`src/rtl/axi_rd_dma_ctrl_if.sv`:
```
// AXI4 read-address/read-data and AXI4-Stream bundles for the read DMA.
interface aximm_rd_if #(
    parameter int ADDR_WIDTH = 64,
    parameter int DATA_WIDTH = 256
);
    logic [ADDR_WIDTH-1:0] araddr;
    logic [7:0]            arlen;
    logic [2:0]            arsize;
    logic [1:0]            arburst;
    logic                  arvalid;
    logic                  arready;
    logic [DATA_WIDTH-1:0] rdata;
    logic [1:0]            rresp;
    logic                  rlast;
    logic                  rvalid;
    logic                  rready;

    modport master (
        output araddr, arlen, arsize, arburst, arvalid, rready,
        input  arready, rdata, rresp, rlast, rvalid
    );
    modport slave (
        input  araddr, arlen, arsize, arburst, arvalid, rready,
        output arready, rdata, rresp, rlast, rvalid
    );
endinterface

interface axis_if #(
    parameter int DATA_WIDTH = 256
);
    logic                  tvalid;
    logic [DATA_WIDTH-1:0] tdata;
    logic                  tlast;
    logic                  tready;

    modport master (output tvalid, tdata, tlast, input tready);
    modport slave  (input tvalid, tdata, tlast, output tready);
endinterface

```
`src/rtl/axi_rd_dma_ctrl.sv`:
```
// Read DMA controller: splits a command into 4 KB-safe AR bursts and
// streams the returned R beats out on AXIS with a single command-level tlast.
module axi_rd_dma_ctrl #(
    parameter int ADDR_WIDTH = 64,
    parameter int DATA_WIDTH = 256,
    parameter int MAX_BURST  = 16,
    parameter int MAX_OUTST  = 4
) (
    input  logic                  clk,
    input  logic                  rst,
    input  logic                  cmd_valid,
    output logic                  cmd_ready,
    input  logic [ADDR_WIDTH-1:0] cmd_addr,
    input  logic [15:0]           cmd_beats,
    output logic                  busy,
    output logic                  done,
    output logic                  err,
    aximm_rd_if.master            m_axi,
    axis_if.master                m_axis
);
    localparam int BPB = DATA_WIDTH / 8;
    localparam int SZ  = $clog2(BPB);
    localparam int OW  = $clog2(MAX_OUTST + 1);

    typedef enum logic [1:0] {IDLE, ISSUE, DRAIN} state_t;

    state_t                state;
    logic [ADDR_WIDTH-1:0] addr;
    logic [15:0]           ar_rem;
    logic [15:0]           r_rem;
    logic [OW-1:0]         outst;
    logic                  acc;

    logic [16:0]           page_beats;
    logic [16:0]           burst;
    logic [15:0]           hs_beats;
    logic                  ar_hs;
    logic                  r_hs;
    logic                  r_last_hs;
    logic                  r_bad;

    assign m_axis.tvalid  = m_axi.rvalid;
    assign m_axis.tdata   = m_axi.rdata;
    assign m_axi.rready   = m_axis.tready;
    assign m_axis.tlast   = (r_rem == 16'd1);
    assign m_axi.arsize   = 3'(SZ);
    assign m_axi.arburst  = 2'b01;
    assign cmd_ready      = (state == IDLE) && !rst;

    assign ar_hs     = m_axi.arvalid && m_axi.arready;
    assign r_hs      = m_axi.rvalid && m_axis.tready && (state != IDLE);
    assign r_last_hs = r_hs && m_axi.rlast;
    assign r_bad     = (m_axi.rresp != 2'b00);
    assign hs_beats  = 16'(m_axi.arlen) + 16'd1;

    // Largest burst that fits the remaining count, MAX_BURST and the 4 KB page
    always_comb begin
        page_beats = 17'((13'h1000 - {1'b0, addr[11:0]}) >> SZ);
        burst      = {1'b0, ar_rem};
        if (burst > 17'(MAX_BURST))
            burst = 17'(MAX_BURST);
        if (burst > page_beats)
            burst = page_beats;
    end

    always_ff @(posedge clk or posedge rst) begin
        if (rst) begin
            state         <= IDLE;
            addr          <= '0;
            ar_rem        <= '0;
            r_rem         <= '0;
            outst         <= '0;
            acc           <= 1'b0;
            busy          <= 1'b0;
            done          <= 1'b0;
            err           <= 1'b0;
            m_axi.arvalid <= 1'b0;
            m_axi.araddr  <= '0;
            m_axi.arlen   <= '0;
        end else begin
            done <= 1'b0;
            err  <= 1'b0;

            if (r_hs) begin
                r_rem <= r_rem - 16'd1;
                if (r_bad)
                    acc <= 1'b1;
            end

            // Simultaneous AR issue and burst completion cancel out
            if (ar_hs && !r_last_hs)
                outst <= outst + OW'(1);
            else if (!ar_hs && r_last_hs)
                outst <= outst - OW'(1);

            unique case (state)
                IDLE: begin
                    busy <= 1'b0;
                    if (cmd_valid) begin
                        addr   <= cmd_addr & ~ADDR_WIDTH'(BPB - 1);
                        ar_rem <= cmd_beats;
                        r_rem  <= cmd_beats;
                        acc    <= 1'b0;
                        if (cmd_beats == 16'd0) begin
                            done <= 1'b1;
                        end else begin
                            state <= ISSUE;
                            busy  <= 1'b1;
                        end
                    end
                end
                ISSUE: begin
                    if (ar_hs) begin
                        m_axi.arvalid <= 1'b0;
                        addr          <= addr + (ADDR_WIDTH'(hs_beats) << SZ);
                        ar_rem        <= ar_rem - hs_beats;
                        if (ar_rem == hs_beats)
                            state <= DRAIN;
                    end else if (!m_axi.arvalid &&
                                 32'(outst) < MAX_OUTST) begin
                        m_axi.arvalid <= 1'b1;
                        m_axi.araddr  <= addr;
                        m_axi.arlen   <= 8'(burst - 17'd1);
                    end
                end
                DRAIN: begin
                    if (r_hs && r_rem == 16'd1) begin
                        done  <= 1'b1;
                        err   <= acc | r_bad;
                        state <= IDLE;
                    end
                end
                default: state <= IDLE;
            endcase
        end
    end
endmodule
```
`src/flat_wrapper.sv`:
```
// flat-port wrapper written by rule: the top's interface ports become plain ports
module axi_rd_dma_ctrl_flat 
#(
    parameter int ADDR_WIDTH = 64,
    parameter int DATA_WIDTH = 256,
    parameter int MAX_BURST  = 16,
    parameter int MAX_OUTST  = 4
)
  (clk, rst, cmd_valid, cmd_ready, cmd_addr, cmd_beats, busy, done, err, m_axi_araddr, m_axi_arlen, m_axi_arsize, m_axi_arburst, m_axi_arvalid, m_axi_rready, m_axi_arready, m_axi_rdata, m_axi_rresp, m_axi_rlast, m_axi_rvalid, m_axis_tvalid, m_axis_tdata, m_axis_tlast, m_axis_tready);
  aximm_rd_if #(.ADDR_WIDTH(ADDR_WIDTH), .DATA_WIDTH(DATA_WIDTH)) m_axi_i ();
  axis_if #(.DATA_WIDTH(DATA_WIDTH)) m_axis_i ();
  input  logic clk;
  input  logic rst;
  input  logic cmd_valid;
  output logic cmd_ready;
  input  logic [ADDR_WIDTH-1:0] cmd_addr;
  input  logic [15:0] cmd_beats;
  output logic busy;
  output logic done;
  output logic err;
  output wire logic [$bits(m_axi_i.araddr)-1:0] m_axi_araddr;
  output wire logic [$bits(m_axi_i.arlen)-1:0] m_axi_arlen;
  output wire logic [$bits(m_axi_i.arsize)-1:0] m_axi_arsize;
  output wire logic [$bits(m_axi_i.arburst)-1:0] m_axi_arburst;
  output wire logic [$bits(m_axi_i.arvalid)-1:0] m_axi_arvalid;
  output wire logic [$bits(m_axi_i.rready)-1:0] m_axi_rready;
  input wire logic [$bits(m_axi_i.arready)-1:0] m_axi_arready;
  input wire logic [$bits(m_axi_i.rdata)-1:0] m_axi_rdata;
  input wire logic [$bits(m_axi_i.rresp)-1:0] m_axi_rresp;
  input wire logic [$bits(m_axi_i.rlast)-1:0] m_axi_rlast;
  input wire logic [$bits(m_axi_i.rvalid)-1:0] m_axi_rvalid;
  output wire logic [$bits(m_axis_i.tvalid)-1:0] m_axis_tvalid;
  output wire logic [$bits(m_axis_i.tdata)-1:0] m_axis_tdata;
  output wire logic [$bits(m_axis_i.tlast)-1:0] m_axis_tlast;
  input wire logic [$bits(m_axis_i.tready)-1:0] m_axis_tready;
  assign m_axi_araddr = m_axi_i.araddr;
  assign m_axi_arlen = m_axi_i.arlen;
  assign m_axi_arsize = m_axi_i.arsize;
  assign m_axi_arburst = m_axi_i.arburst;
  assign m_axi_arvalid = m_axi_i.arvalid;
  assign m_axi_rready = m_axi_i.rready;
  assign m_axi_i.arready = m_axi_arready;
  assign m_axi_i.rdata = m_axi_rdata;
  assign m_axi_i.rresp = m_axi_rresp;
  assign m_axi_i.rlast = m_axi_rlast;
  assign m_axi_i.rvalid = m_axi_rvalid;
  assign m_axis_tvalid = m_axis_i.tvalid;
  assign m_axis_tdata = m_axis_i.tdata;
  assign m_axis_tlast = m_axis_i.tlast;
  assign m_axis_i.tready = m_axis_tready;
  axi_rd_dma_ctrl #(.ADDR_WIDTH(ADDR_WIDTH), .DATA_WIDTH(DATA_WIDTH), .MAX_BURST(MAX_BURST), .MAX_OUTST(MAX_OUTST)) u_core (.clk(clk), .rst(rst), .cmd_valid(cmd_valid), .cmd_ready(cmd_ready), .cmd_addr(cmd_addr), .cmd_beats(cmd_beats), .busy(busy), .done(done), .err(err), .m_axi(m_axi_i), .m_axis(m_axis_i));
endmodule
```
`config.mk`:
```
export PLATFORM = ihp-sg13g2
export DESIGN_NAME = axi_rd_dma_ctrl_flat
export DESIGN_NICKNAME = d
export VERILOG_FILES = /design/src/rtl/axi_rd_dma_ctrl_if.sv /design/src/rtl/axi_rd_dma_ctrl.sv /design/src/flat_wrapper.sv
export SDC_FILE = /design/constraint.sdc
export NUM_CORES = 1
export LEC_CHECK = 0
export ABC_AREA = 1
export BUFFER_PORTS_ARGS = -buffer_cell sg13g2_buf_2
export CORE_MARGIN = 30
export CORE_UTILIZATION = 42
export DETAILED_ROUTE_END_ITERATION = 10
export PLACE_DENSITY = 0.88
export SLEW_MARGIN = 20
export SYNTH_ARGS = -nofsm -noshare
export SYNTH_HDL_FRONTEND = slang
export SYNTH_SLANG_ARGS = --single-unit
export TNS_END_PERCENT = 1
```
`constraint.sdc`:
```
create_clock -name clk -period 4.5 [get_ports clk]
set_clock_uncertainty 0.05 [all_clocks]
set_input_delay 1.35 -clock clk [delete_from_list [all_inputs] [get_ports clk]]
set_output_delay 1.35 -clock clk [all_outputs]
set_load 0.02 [all_outputs]
```
==> results of run 1 <==
cells in the final DEF (no fill, tap or decap), types with 3 or more instances in the layout:
master / instances
sg13g2_nand4_1: 15
sg13g2_buf_16: 16
sg13g2_buf_8: 33
sg13g2_tiehi: 3
sg13g2_nor3_1: 15
sg13g2_a21o_1: 32
sg13g2_nor2_1: 151
sg13g2_xor2_1: 13
sg13g2_nand2b_1: 32
sg13g2_a22oi_1: 17
sg13g2_o21ai_1: 140
sg13g2_nor2b_1: 8
sg13g2_nand2_2: 10
sg13g2_nand3_1: 55
sg13g2_inv_1: 161
sg13g2_buf_2: 160
sg13g2_dfrbpq_1: 165
sg13g2_nand2_1: 159
sg13g2_tielo: 7
sg13g2_nor3_2: 4
sg13g2_buf_1: 100
sg13g2_a21oi_1: 116
sg13g2_nor4_1: 16
sg13g2_xnor2_1: 38
routing by layer:
layer	wire [um]	part of all wire [%]	GRT usage, %	vias to the layer above
Metal5	163	0.36	0.09355	-
Metal2	21710	47	18.04	4451
Metal4	2831	6.2	1.146	14
Metal1	-	-	-	4631
Metal3	21210	46	13.07	435
cell families (layout without fill, tap and decap cells):
group / after synthesis / in the layout / share of synthesized area, %
AO/OA/AOI/OAI: 306 / 306 / 15.46
other: 2 / 10 / 0.07664
XOR/XNOR: 51 / 51 / 3.909
buffers and inverters: 484 / 472 / 17.24
AND/OR/NAND/NOR: 476 / 476 / 20.54
flip-flops: 165 / 165 / 42.68
multiplexers: 1 / 1 / 0.09580
stage by stage:
step / cell area [um^2] / util, %
detailed placement: 18780 / 41.91
finish: 20310 / 45.32
CTS: 20310 / 45.32
floorplan: 19000 / -
global route: 20310 / 45.32
global placement: 18780 / 41.91
flip-flops by register name, indices dropped and copies added, names as in the netlist:
signal / count
u_core.err: 1
u_core.ar_rem: 16
u_core.m_axi.araddr: 59
u_core.r_rem: 16
u_core.busy: 1
u_core.addr: 59
u_core.state: 2
u_core.done: 1
u_core.acc: 1
u_core.outst: 3
u_core.m_axi.arlen: 5
u_core.m_axi.arvalid: 1
critical path: stages, from the launching register on:
cell             delay, ns
sg13g2_dfrbpq_1       0.19
sg13g2_buf_1          0.17
sg13g2_xnor2_1        0.20
sg13g2_nor2_1         0.16
sg13g2_a21oi_2        0.08
sg13g2_inv_1          0.06
sg13g2_nand2_1        0.06
sg13g2_nand2_1        0.06
sg13g2_nand3_1        0.12
sg13g2_nand2_2        0.06
sg13g2_nand3_1        0.10
sg13g2_nand2_1        0.06
sg13g2_nand2_2        0.06
sg13g2_nand2_2        0.06
sg13g2_nand4_1        0.25
sg13g2_nor3_2         0.18
sg13g2_nand4_1        0.30
sg13g2_nor3_2         0.20
sg13g2_nand4_1        0.27
sg13g2_nor3_2         0.36
sg13g2_nand2_2        0.28
sg13g2_nor2b_2        0.13
sg13g2_inv_1          0.07
sg13g2_nand2_1        0.04
sg13g2_nand3_1        0.07
sg13g2_nand2b_1       0.06
sg13g2_nand2_1        0.05
power groups by stage:
stage	sequential, uW	clock, uW	combinational [uW]
3_3_place_gp	3250	0	2410
3_5_place_dp	3280	0	2500
2_1_floorplan	3400	0	1680
5_1_grt	3320	1640	2810
4_1_cts	3270	1570	2530
6_report	3270	1560	2530
path summary, 6_finish.rpt:
kind / startpoint / depth (start not counted) / slack (ns) / end
min: u_core.outst[2]$_DFFE_PP0P_ / 1 / 0.24 / u_core.outst[2]$_DFFE_PP0P_
max: u_core.m_axi.arlen[0]$_DFFE_PP0P_ / 26 / 0.62 / u_core.addr[59]$_DFFE_PP0P_
min in group asynchronous: rst / 2 / 1.40 / u_core.m_axi.araddr[61]$_DFFE_PP0P_
max in group asynchronous: rst / 6 / 2.06 / u_core.addr[26]$_DFFE_PP0P_
min reg2reg: u_core.outst[2]$_DFFE_PP0P_ / 1 / 0.24 / u_core.outst[2]$_DFFE_PP0P_
max reg2reg: u_core.m_axi.arlen[0]$_DFFE_PP0P_ / 26 / 0.62 / u_core.addr[59]$_DFFE_PP0P_
area by class of cell:
class,instances,area (um^2),area share (%)
clock buffer,49,1504,7.406
clock inverter,5,27.22,0.1340
sequential,165,8083,39.80
timing repair buffer,260,2177,10.72
multi-input combinational,834,7577,37.31
tie,10,72.58,0.3574
inverter,158,867.3,4.271
==> impl_metrics.env, run 1 <==
export IMPL_result_of_the_run="finished with violations"
export IMPL_failed_checks="fanout limit"
export IMPL_first_pass_grt_wire_length_mm=67.71
export IMPL_floorplan_rows=56
export IMPL_postRouteWirelength_mm=45.91
export IMPL_io_pins=686
export IMPL_core_box_area_um2=44810
export IMPL_cts_htree_levels=5
export IMPL_maxSlewHeadroom_pct=62.26
export IMPL_setup_slack_ns=0.6211
export IMPL_power_share_clock_pct=21.2
export IMPL_critical_path_endpoint_type="register"
export IMPL_crit_fanout=8
export IMPL_yosysUniqueCellTypes=35
export IMPL_root_buffer="sg13g2_buf_8"
export IMPL_crit_arrival_ns=4.07
export IMPL_synth_cells_most_frequent="sg13g2_buf_1, sg13g2_dfrbpq_1, sg13g2_nand2_1, sg13g2_inv_1, sg13g2_nor2_1"
export IMPL_route_detailed_wl_per_inst_um=31.00
export IMPL_drc=0
export IMPL_grt_max_degree=17
export IMPL_buffer_ports_inserted=158
export IMPL_drtAntennaViolNets=0
export IMPL_max_clock_path_buffers=3
export IMPL_placedCellCount=1427
export IMPL_static_leakage_power_uw=1.648
export IMPL_worst_slew_pin_transition_ns=0.9463
export IMPL_netSwitchingPower_uw=2406
export IMPL_grt_overflow=0
export IMPL_layout_nets=1823
export IMPL_cts_reportedPaths_clkPinSlew_ns=0.03
export IMPL_yosysWarnings=1
export IMPL_final_period_utilization_pct=86.20
export IMPL_syn_area_um2=18940
export IMPL_area_growth_pct=7.223
export IMPL_grt_antenna_before_repair=0
export IMPL_final_setup_violations=0
export IMPL_min_delay_path_class="register to register"
export IMPL_insertion_delay_ns=0.37
export IMPL_max_clock_freq_ghz=0.2578
export IMPL_synth_seq_cells=165
export IMPL_diodes=0
export IMPL_critical_path_startpoint_type="register"
export IMPL_final_hold_worst_slack_ns=0.2372
export IMPL_ys_dominant_reg_cell="sg13g2_dfrbpq_1"
export IMPL_final_fill_count=2688
export IMPL_drv_slew=0
export IMPL_floorplan_initialDensity_pct=42.27
export IMPL_drt_pass1_iter_count=5
export IMPL_power_density_nw_per_um2=362.3
export IMPL_syn_inst=1485
export IMPL_cts_buffers=49
export IMPL_rsz0062_at_grt="false"
export IMPL_critPathKind="register to register"
export IMPL_final_setup_tns_ns=0
export IMPL_yosysMostFrequentCell="sg13g2_buf_1"
export IMPL_drt_first_iter_violations=552
export IMPL_yosys_area_top_type_share_pct=42.68
export IMPL_share_of_post_route_cells_with_drive_strength_above_1_pct=15.46
export IMPL_synth_largest_area_cell="sg13g2_dfrbpq_1"
export IMPL_fp_dieArea_um2=74180
export IMPL_cts_tree="built"
export IMPL_detail_route_vias_per_cell=6.436
export IMPL_post_cts_resized_instances=0
export IMPL_postcts_setup_bufs=0
export IMPL_fanout_violations=1
export IMPL_dr_total_vias=9531
export IMPL_floorplan_die_height_um=272.4
export IMPL_via_count_of_the_first_global_routing_pass=9495
export IMPL_irDropWorstVdd_mv=7.468
export IMPL_power_share_of_the_sequential_group_pct=44.5
export IMPL_internal_power_uw=4949
export IMPL_pwr_share_comb_pct=34.3
export IMPL_place_gp_congestion=0.5459
export IMPL_die_w_um=272.4
export IMPL_synth_area_per_cell_um2=12.75
export IMPL_maxCapViolCount=0
export IMPL_tap_cells=0
export IMPL_power_after_layout_uw=7357
export IMPL_switching_share_pct=32.70
export IMPL_grt_use_total_pct=7.939
export IMPL_cts_hold_repair_buffers=0
export IMPL_clock_sinks=165
export IMPL_synth_top_cells_by_area="sg13g2_dfrbpq_1, sg13g2_buf_1, sg13g2_o21ai_1"
export IMPL_place_hpwl_mm=37.03
export IMPL_fin_crit_ns=3.879
export IMPL_synth_sequential_area_ratio_pct=42.68
export IMPL_cell_count_final_fillers_out=1481
export IMPL_crit_required_ns=4.70
export IMPL_dpl_worst_slack_ns=0.6870
export IMPL_hold_viol_final=0
Power figures use the tool's default switching activity.
==> run 2, diff against run 1 <==
--- a/config.mk
+++ b/config.mk
@@ -8,9 +8,9 @@
 export ABC_AREA = 1
 export BUFFER_PORTS_ARGS = -buffer_cell sg13g2_buf_2
 export CORE_MARGIN = 30
-export CORE_UTILIZATION = 42
+export CORE_UTILIZATION = 30
 export DETAILED_ROUTE_END_ITERATION = 10
-export PLACE_DENSITY = 0.88
+export PLACE_DENSITY = 0.68
 export SLEW_MARGIN = 20
 export SYNTH_ARGS = -nofsm -noshare
 export SYNTH_HDL_FRONTEND = slang
==> run 2 against run 1 <==
The flow still finishes with violations (fanout limit). Total power shrank 0.26%. Final cell count rose by 0.41%. Via count decreased by 4.2%.
==> impl_metrics.env, run 2 (same netlist as run 1, synthesis figures left out) <==
export IMPL_area_growth_pct=7.453
export IMPL_grt_use_total_pct=5.974
export IMPL_maxSlewHeadroom_pct=71.92
export IMPL_buffer_ports_inserted=158
export IMPL_power_share_of_the_sequential_group_pct=44.5
export IMPL_floorplan_initialDensity_pct=30.30
export IMPL_hold_viol_final=0
export IMPL_postcts_setup_bufs=0
export IMPL_dr_total_vias=9128
export IMPL_drv_slew=0
export IMPL_crit_required_ns=4.70
export IMPL_result_of_the_run="finished with violations"
export IMPL_fanout_violations=1
export IMPL_power_density_nw_per_um2=360.5
export IMPL_worstHoldPathCells=1
export IMPL_clock_sinks=165
export IMPL_drt_pass1_iter_count=5
export IMPL_first_pass_grt_wire_length_mm=66.65
export IMPL_rsz0062_at_grt="false"
export IMPL_crit_fanout=8
export IMPL_placedCellCount=1433
export IMPL_fin_crit_ns=3.731
export IMPL_internal_power_uw=4954
export IMPL_post_cts_resized_instances=0
export IMPL_cts_tree="built"
export IMPL_cts_hold_repair_buffers=0
export IMPL_via_count_of_the_first_global_routing_pass=9459
export IMPL_die_w_um=311.3
export IMPL_worst_r2r_path_depth=23
export IMPL_final_period_utilization_pct=82.91
export IMPL_route_detailed_wl_per_inst_um=30.13
export IMPL_root_buffer="sg13g2_buf_8"
export IMPL_cts_reportedPaths_clkPinSlew_ns=0.03
export IMPL_critical_path_startpoint_type="register"
export IMPL_top_registers="u_core.addr x59, u_core.m_axi.araddr x59"
export IMPL_crit_arrival_ns=3.93
export IMPL_core_box_area_um2=62510
export IMPL_netSwitchingPower_uw=2380
export IMPL_floorplan_die_height_um=311.3
export IMPL_critical_path_endpoint_type="register"
export IMPL_irDropWorstVdd_mv=4.430
export IMPL_insertion_delay_ns=0.39
export IMPL_final_setup_violations=0
export IMPL_cts_htree_levels=5
export IMPL_switching_share_pct=32.44
export IMPL_power_share_clock_pct=21.4
export IMPL_share_of_post_route_cells_with_drive_strength_above_1_pct=15.40
export IMPL_floorplan_rows=66
export IMPL_grt_antenna_before_repair=0
export IMPL_failed_checks="fanout limit"
export IMPL_diodes=0
export IMPL_critPathKind="register to register"
export IMPL_drt_first_iter_violations=354
export IMPL_final_fill_count=4143
export IMPL_worst_slew_pin_transition_ns=0.7040
export IMPL_drtAntennaViolNets=0
export IMPL_postRouteWirelength_mm=44.80
export IMPL_grt_max_degree=17
export IMPL_static_leakage_power_uw=2.733
export IMPL_pwr_share_comb_pct=34.1
export IMPL_tap_cells=0
export IMPL_cell_count_final_fillers_out=1487
export IMPL_layout_nets=1829
export IMPL_grt_overflow=0
export IMPL_max_clock_freq_ghz=0.2680
export IMPL_maxCapViolCount=0
export IMPL_fp_dieArea_um2=96890
export IMPL_cts_buffers=49
export IMPL_place_hpwl_mm=36.02
export IMPL_place_gp_congestion=0.5555
export IMPL_mostFrequentLayoutCells="sg13g2_dfrbpq_1, sg13g2_inv_1, sg13g2_buf_2, sg13g2_nand2_1, sg13g2_nor2_1"
export IMPL_io_pins=686
export IMPL_min_delay_path_class="register to register"
export IMPL_max_clock_path_buffers=3
export IMPL_layout_commonest_cell="sg13g2_dfrbpq_1"
export IMPL_drc=0
export IMPL_detail_route_vias_per_cell=6.139
export IMPL_final_setup_tns_ns=0
==> run 2: cell types whose count changed in the layout (fill, tap and decap cells not counted) <==
cell / previous run / this run
sg13g2_buf_1: 100 / 106
==> run 2: power groups by stage <==
stage | Sequential (uW) | Combinational (uW) | Clock, uW
6_report | 3260 | 2510 | 1570
3_3_place_gp | 3260 | 2470 | 0
3_5_place_dp | 3280 | 2510 | 0
2_1_floorplan | 3400 | 1680 | 0
5_1_grt | 3320 | 2830 | 1650
4_1_cts | 3260 | 2530 | 1590
==> run 2: metal layers <==
layer   GRT usage, %  vias up  wire length [um]
Metal4        0.6062        2              1587
Metal2         13.17     4208             21700
Metal1             -     4637                 -
Metal5             0        -                 5
Metal3         10.42      281             21510
==> run 2: final timing paths <==
path	startpoint	endpoint	slack (ns)
worst max-delay path	u_core.m_axi.arlen[1]$_DFFE_PP0P_	u_core.addr[42]$_DFFE_PP0P_	0.77
worst min-delay path	u_core.outst[2]$_DFFE_PP0P_	u_core.outst[2]$_DFFE_PP0P_	0.23
worst max register to register	u_core.m_axi.arlen[1]$_DFFE_PP0P_	u_core.addr[42]$_DFFE_PP0P_	0.77
worst min register to register	u_core.outst[2]$_DFFE_PP0P_	u_core.outst[2]$_DFFE_PP0P_	0.23
max in group asynchronous	rst	u_core.ar_rem[8]$_DFFE_PP0P_	2.18
min in group asynchronous	rst	u_core.addr[60]$_DFFE_PP0P_	1.56
==> run 2: area by class of cell <==
cell class                 count  area (um^2)  area share [%]
tie                           10        72.58          0.3566
inverter                     158        867.3           4.261
clock buffer                  49         1504           7.391
timing repair buffer         266         2221           10.91
sequential                   165         8083           39.72
clock inverter                 5        27.22          0.1337
multi-input combinational    834         7577           37.23
==> run 2: stage by stage <==
step	cell area (um^2)	power [uW]	util [%]	hold WS [ns]	setup WS, ns
floorplan	19000	5082	-	0.2067	0.08569
global placement	18820	5724	30.11	0.2213	0.7717
detailed placement	18820	5787	30.11	0.2231	0.6786
CTS	20350	7390	32.56	0.2319	0.6406
global route	20350	7798	32.56	0.2397	0.1914
finish	20350	7338	32.56	0.2274	0.7691
==> run 2: critical path, stage by stage (launching register included) <==
cell and delay [ns]:
sg13g2_dfrbpq_1 0.23, sg13g2_nand2_2 0.08, sg13g2_nor2_2 0.07, sg13g2_nand3_1 0.30
sg13g2_nand2_2 0.14, sg13g2_xnor2_1 0.12, sg13g2_nand3_1 0.15, sg13g2_nand2_2 0.06
sg13g2_nand3_1 0.09, sg13g2_nand2_1 0.06, sg13g2_nand2_2 0.07, sg13g2_nand2_2 0.06
sg13g2_nand4_1 0.25, sg13g2_nor3_2 0.17, sg13g2_nand4_1 0.29, sg13g2_nor3_2 0.20
sg13g2_nand4_1 0.29, sg13g2_nor3_2 0.20, sg13g2_buf_1 0.21, sg13g2_buf_1 0.21
sg13g2_nand2_1 0.09, sg13g2_xnor2_1 0.08, sg13g2_nand2_1 0.06, sg13g2_a22oi_1 0.09
==> run 3, diff against run 2 <==
==> constraint.sdc (replaced) <==
create_clock -name clk -period 3.4 [get_ports clk]
set_clock_uncertainty 0.05 [all_clocks]
set_input_delay 1.02 -clock clk [delete_from_list [all_inputs] [get_ports clk]]
set_output_delay 1.02 -clock clk [all_outputs]
set_load 0.02 [all_outputs]
==> run 3 against run 2 <==
The flow still finishes with violations (fanout limit). Critical path depth increased by 3. Hold slack better by 0.00091 ns. Final cell count rose by 1.6%. Utilization grew 0.36 points. Clock power up 32%. Global-route usage hardly changed. Combinational power is 33% higher. Largest power group unchanged.
==> impl_metrics.env, run 3 (same netlist as run 1, synthesis figures left out) <==
export IMPL_result_of_the_run="finished with violations"
export IMPL_failed_checks="fanout limit"
export IMPL_top_registers="u_core.addr x59, u_core.m_axi.araddr x59"
export IMPL_cts_buffers=49
export IMPL_placedCellCount=1438
export IMPL_power_share_of_the_sequential_group_pct=44.3
export IMPL_irDropWorstVdd_mv=7.851
export IMPL_hold_viol_final=0
export IMPL_maxCapViolCount=0
export IMPL_insertion_delay_ns=0.39
export IMPL_cts_tree="built"
export IMPL_cts_reportedPaths_clkPinSlew_ns=0.03
export IMPL_mostFrequentLayoutCells="sg13g2_buf_2, sg13g2_dfrbpq_1, sg13g2_inv_1, sg13g2_nand2_1, sg13g2_nor2_1"
export IMPL_root_buffer="sg13g2_buf_8"
export IMPL_fin_crit_ns=3.108
export IMPL_detail_route_vias_per_cell=6.153
export IMPL_cell_count_final_fillers_out=1511
export IMPL_area_growth_pct=8.631
export IMPL_pwr_share_comb_pct=34.3
export IMPL_critPathKind="register to register"
export IMPL_crit_arrival_ns=3.32
export IMPL_postRouteWirelength_mm=45.03
export IMPL_metal3RoutedLength_mm=21.97
export IMPL_switching_share_pct=32.61
export IMPL_drv_slew=0
export IMPL_dr_total_vias=9297
export IMPL_drt_pass1_iter_count=4
export IMPL_floorplan_initialDensity_pct=30.30
export IMPL_internal_power_uw=6576
export IMPL_critical_path_endpoint_type="register"
export IMPL_core_box_area_um2=62510
export IMPL_grt_use_total_pct=5.955
export IMPL_netSwitchingPower_uw=3184
export IMPL_final_setup_violations=0
export IMPL_critical_path_startpoint_type="register"
export IMPL_wirelength_metal2_mm=21.33
export IMPL_via_count_of_the_first_global_routing_pass=9442
export IMPL_static_leakage_power_uw=2.721
export IMPL_route_detailed_wl_per_inst_um=29.80
export IMPL_place_gp_congestion=0.5628
export IMPL_cts_hold_repair_buffers=0
export IMPL_final_setup_tns_ns=0
export IMPL_fp_dieArea_um2=96890
export IMPL_placedInstanceArea_um2=18860
export IMPL_crit_fanout=6
export IMPL_power_share_clock_pct=21.3
export IMPL_final_period_utilization_pct=91.41
export IMPL_grt_max_degree=17
export IMPL_place_hpwl_mm=36.19
export IMPL_min_delay_path_class="register to register"
export IMPL_crit_required_ns=3.61
export IMPL_power_after_layout_uw=9763
export IMPL_io_pins=686
export IMPL_fanout_violations=1
export IMPL_power_density_nw_per_um2=474.5
export IMPL_die_w_um=311.3
export IMPL_clock_sinks=165
export IMPL_final_hold_worst_slack_ns=0.2283
export IMPL_floorplan_die_height_um=311.3
export IMPL_grt_antenna_before_repair=0
export IMPL_worst_slew_pin_transition_ns=0.4916
export IMPL_diodes=0
export IMPL_layout_nets=1853
export IMPL_floorplan_rows=66
export IMPL_grt_overflow=0
export IMPL_drt_first_iter_violations=403
export IMPL_max_clock_freq_ghz=0.3218
export IMPL_first_pass_grt_wire_length_mm=66.13
export IMPL_cts_htree_levels=5
export IMPL_share_of_post_route_cells_with_drive_strength_above_1_pct=15.95
export IMPL_drc=0
export IMPL_max_clock_path_buffers=3
export IMPL_post_route_cell_area_um2=20580
export IMPL_drtAntennaViolNets=0
export IMPL_routed_wl_metal4_mm=1.655
export IMPL_tap_cells=0
export IMPL_maxSlewHeadroom_pct=80.39
export IMPL_buffer_ports_inserted=158
==> run 3: final timing paths <==
check,depth (start not counted),startpoint,slack (ns),end
min reg2reg,1,u_core.outst[2]$_DFFE_PP0P_,0.23,u_core.outst[2]$_DFFE_PP0P_
min,1,u_core.outst[2]$_DFFE_PP0P_,0.23,u_core.outst[2]$_DFFE_PP0P_
max reg2reg,26,u_core.m_axi.arlen[2]$_DFFE_PP0P_,0.29,u_core.addr[58]$_DFFE_PP0P_
max,26,u_core.m_axi.arlen[2]$_DFFE_PP0P_,0.29,u_core.addr[58]$_DFFE_PP0P_
max in group asynchronous,5,rst,1.63,u_core.m_axi.araddr[32]$_DFFE_PP0P_
min in group asynchronous,2,rst,0.93,u_core.m_axi.araddr[9]$_DFFE_PP0P_
==> run 3: final cells by class <==
| cell class | count | area, um^2 |
|---|---|---|
| sequential | 165 | 8087 |
| inverter | 158 | 869.1 |
| clock buffer | 49 | 1504 |
| fill | 4152 | 41930 |
| tie | 10 | 72.58 |
| timing repair buffer | 290 | 2424 |
| multi-input combinational | 834 | 7591 |
| clock inverter | 5 | 27.22 |
==> run 3: worst max-delay path, cell delays in order, from the launching register on <==
cell	delay, ns
sg13g2_dfrbpq_1	0.20
sg13g2_inv_1	0.07
sg13g2_nor2_2	0.09
sg13g2_nand3_1	0.16
sg13g2_nand2_2	0.10
sg13g2_xnor2_1	0.11
sg13g2_nand3_1	0.14
sg13g2_nand2_2	0.06
sg13g2_nand3_1	0.10
sg13g2_nand2_1	0.07
sg13g2_nand2_2	0.07
sg13g2_nand2_2	0.05
sg13g2_nand4_1	0.16
sg13g2_nor3_2	0.15
sg13g2_nand4_1	0.19
sg13g2_nor3_2	0.20
sg13g2_nand4_1	0.14
sg13g2_buf_2	0.12
sg13g2_nor3_2	0.12
sg13g2_buf_8	0.11
sg13g2_nand2_2	0.10
sg13g2_buf_1	0.12
sg13g2_o21ai_1	0.09
sg13g2_nand2_1	0.08
sg13g2_nand2_1	0.04
sg13g2_nand2b_1	0.06
sg13g2_nand2_1	0.03
==> run 3: power groups by stage <==
stage	logic (uW)	clock network, uW	registers (uW)
2_1_floorplan	2230	0	4480
3_3_place_gp	3280	0	4310
3_5_place_dp	3330	0	4340
4_1_cts	3350	2110	4330
5_1_grt	3750	2200	4410
6_report	3350	2080	4330
==> run 3: what timing repair did <==
action | in CTS | in global routing
endpoints found under the hold margin | 0 | 0
setup buffers | 0 | 19
setup endpoints to repair | 0 | 24
resized for setup | 0 | 6
==> run 3: routing by layer <==
metal   up-vias  global-route usage (%)  share of wire, %
Metal1     4707                       -                 -
Metal2     4312                   12.74                47
Metal3      276                   10.63                49
Metal4        2                  0.6411               3.7
Metal5        -                 0.03160              0.14
==> run 3: through the flow <==
stage	utilization (%)	setup slack (ns)
after floorplan	-	0.4724
after global placement	30.18	0.08154
after detailed placement	30.18	0.04625
after CTS	32.63	0.03038
after global routing	32.92	-0.008496
final	32.92	0.2921
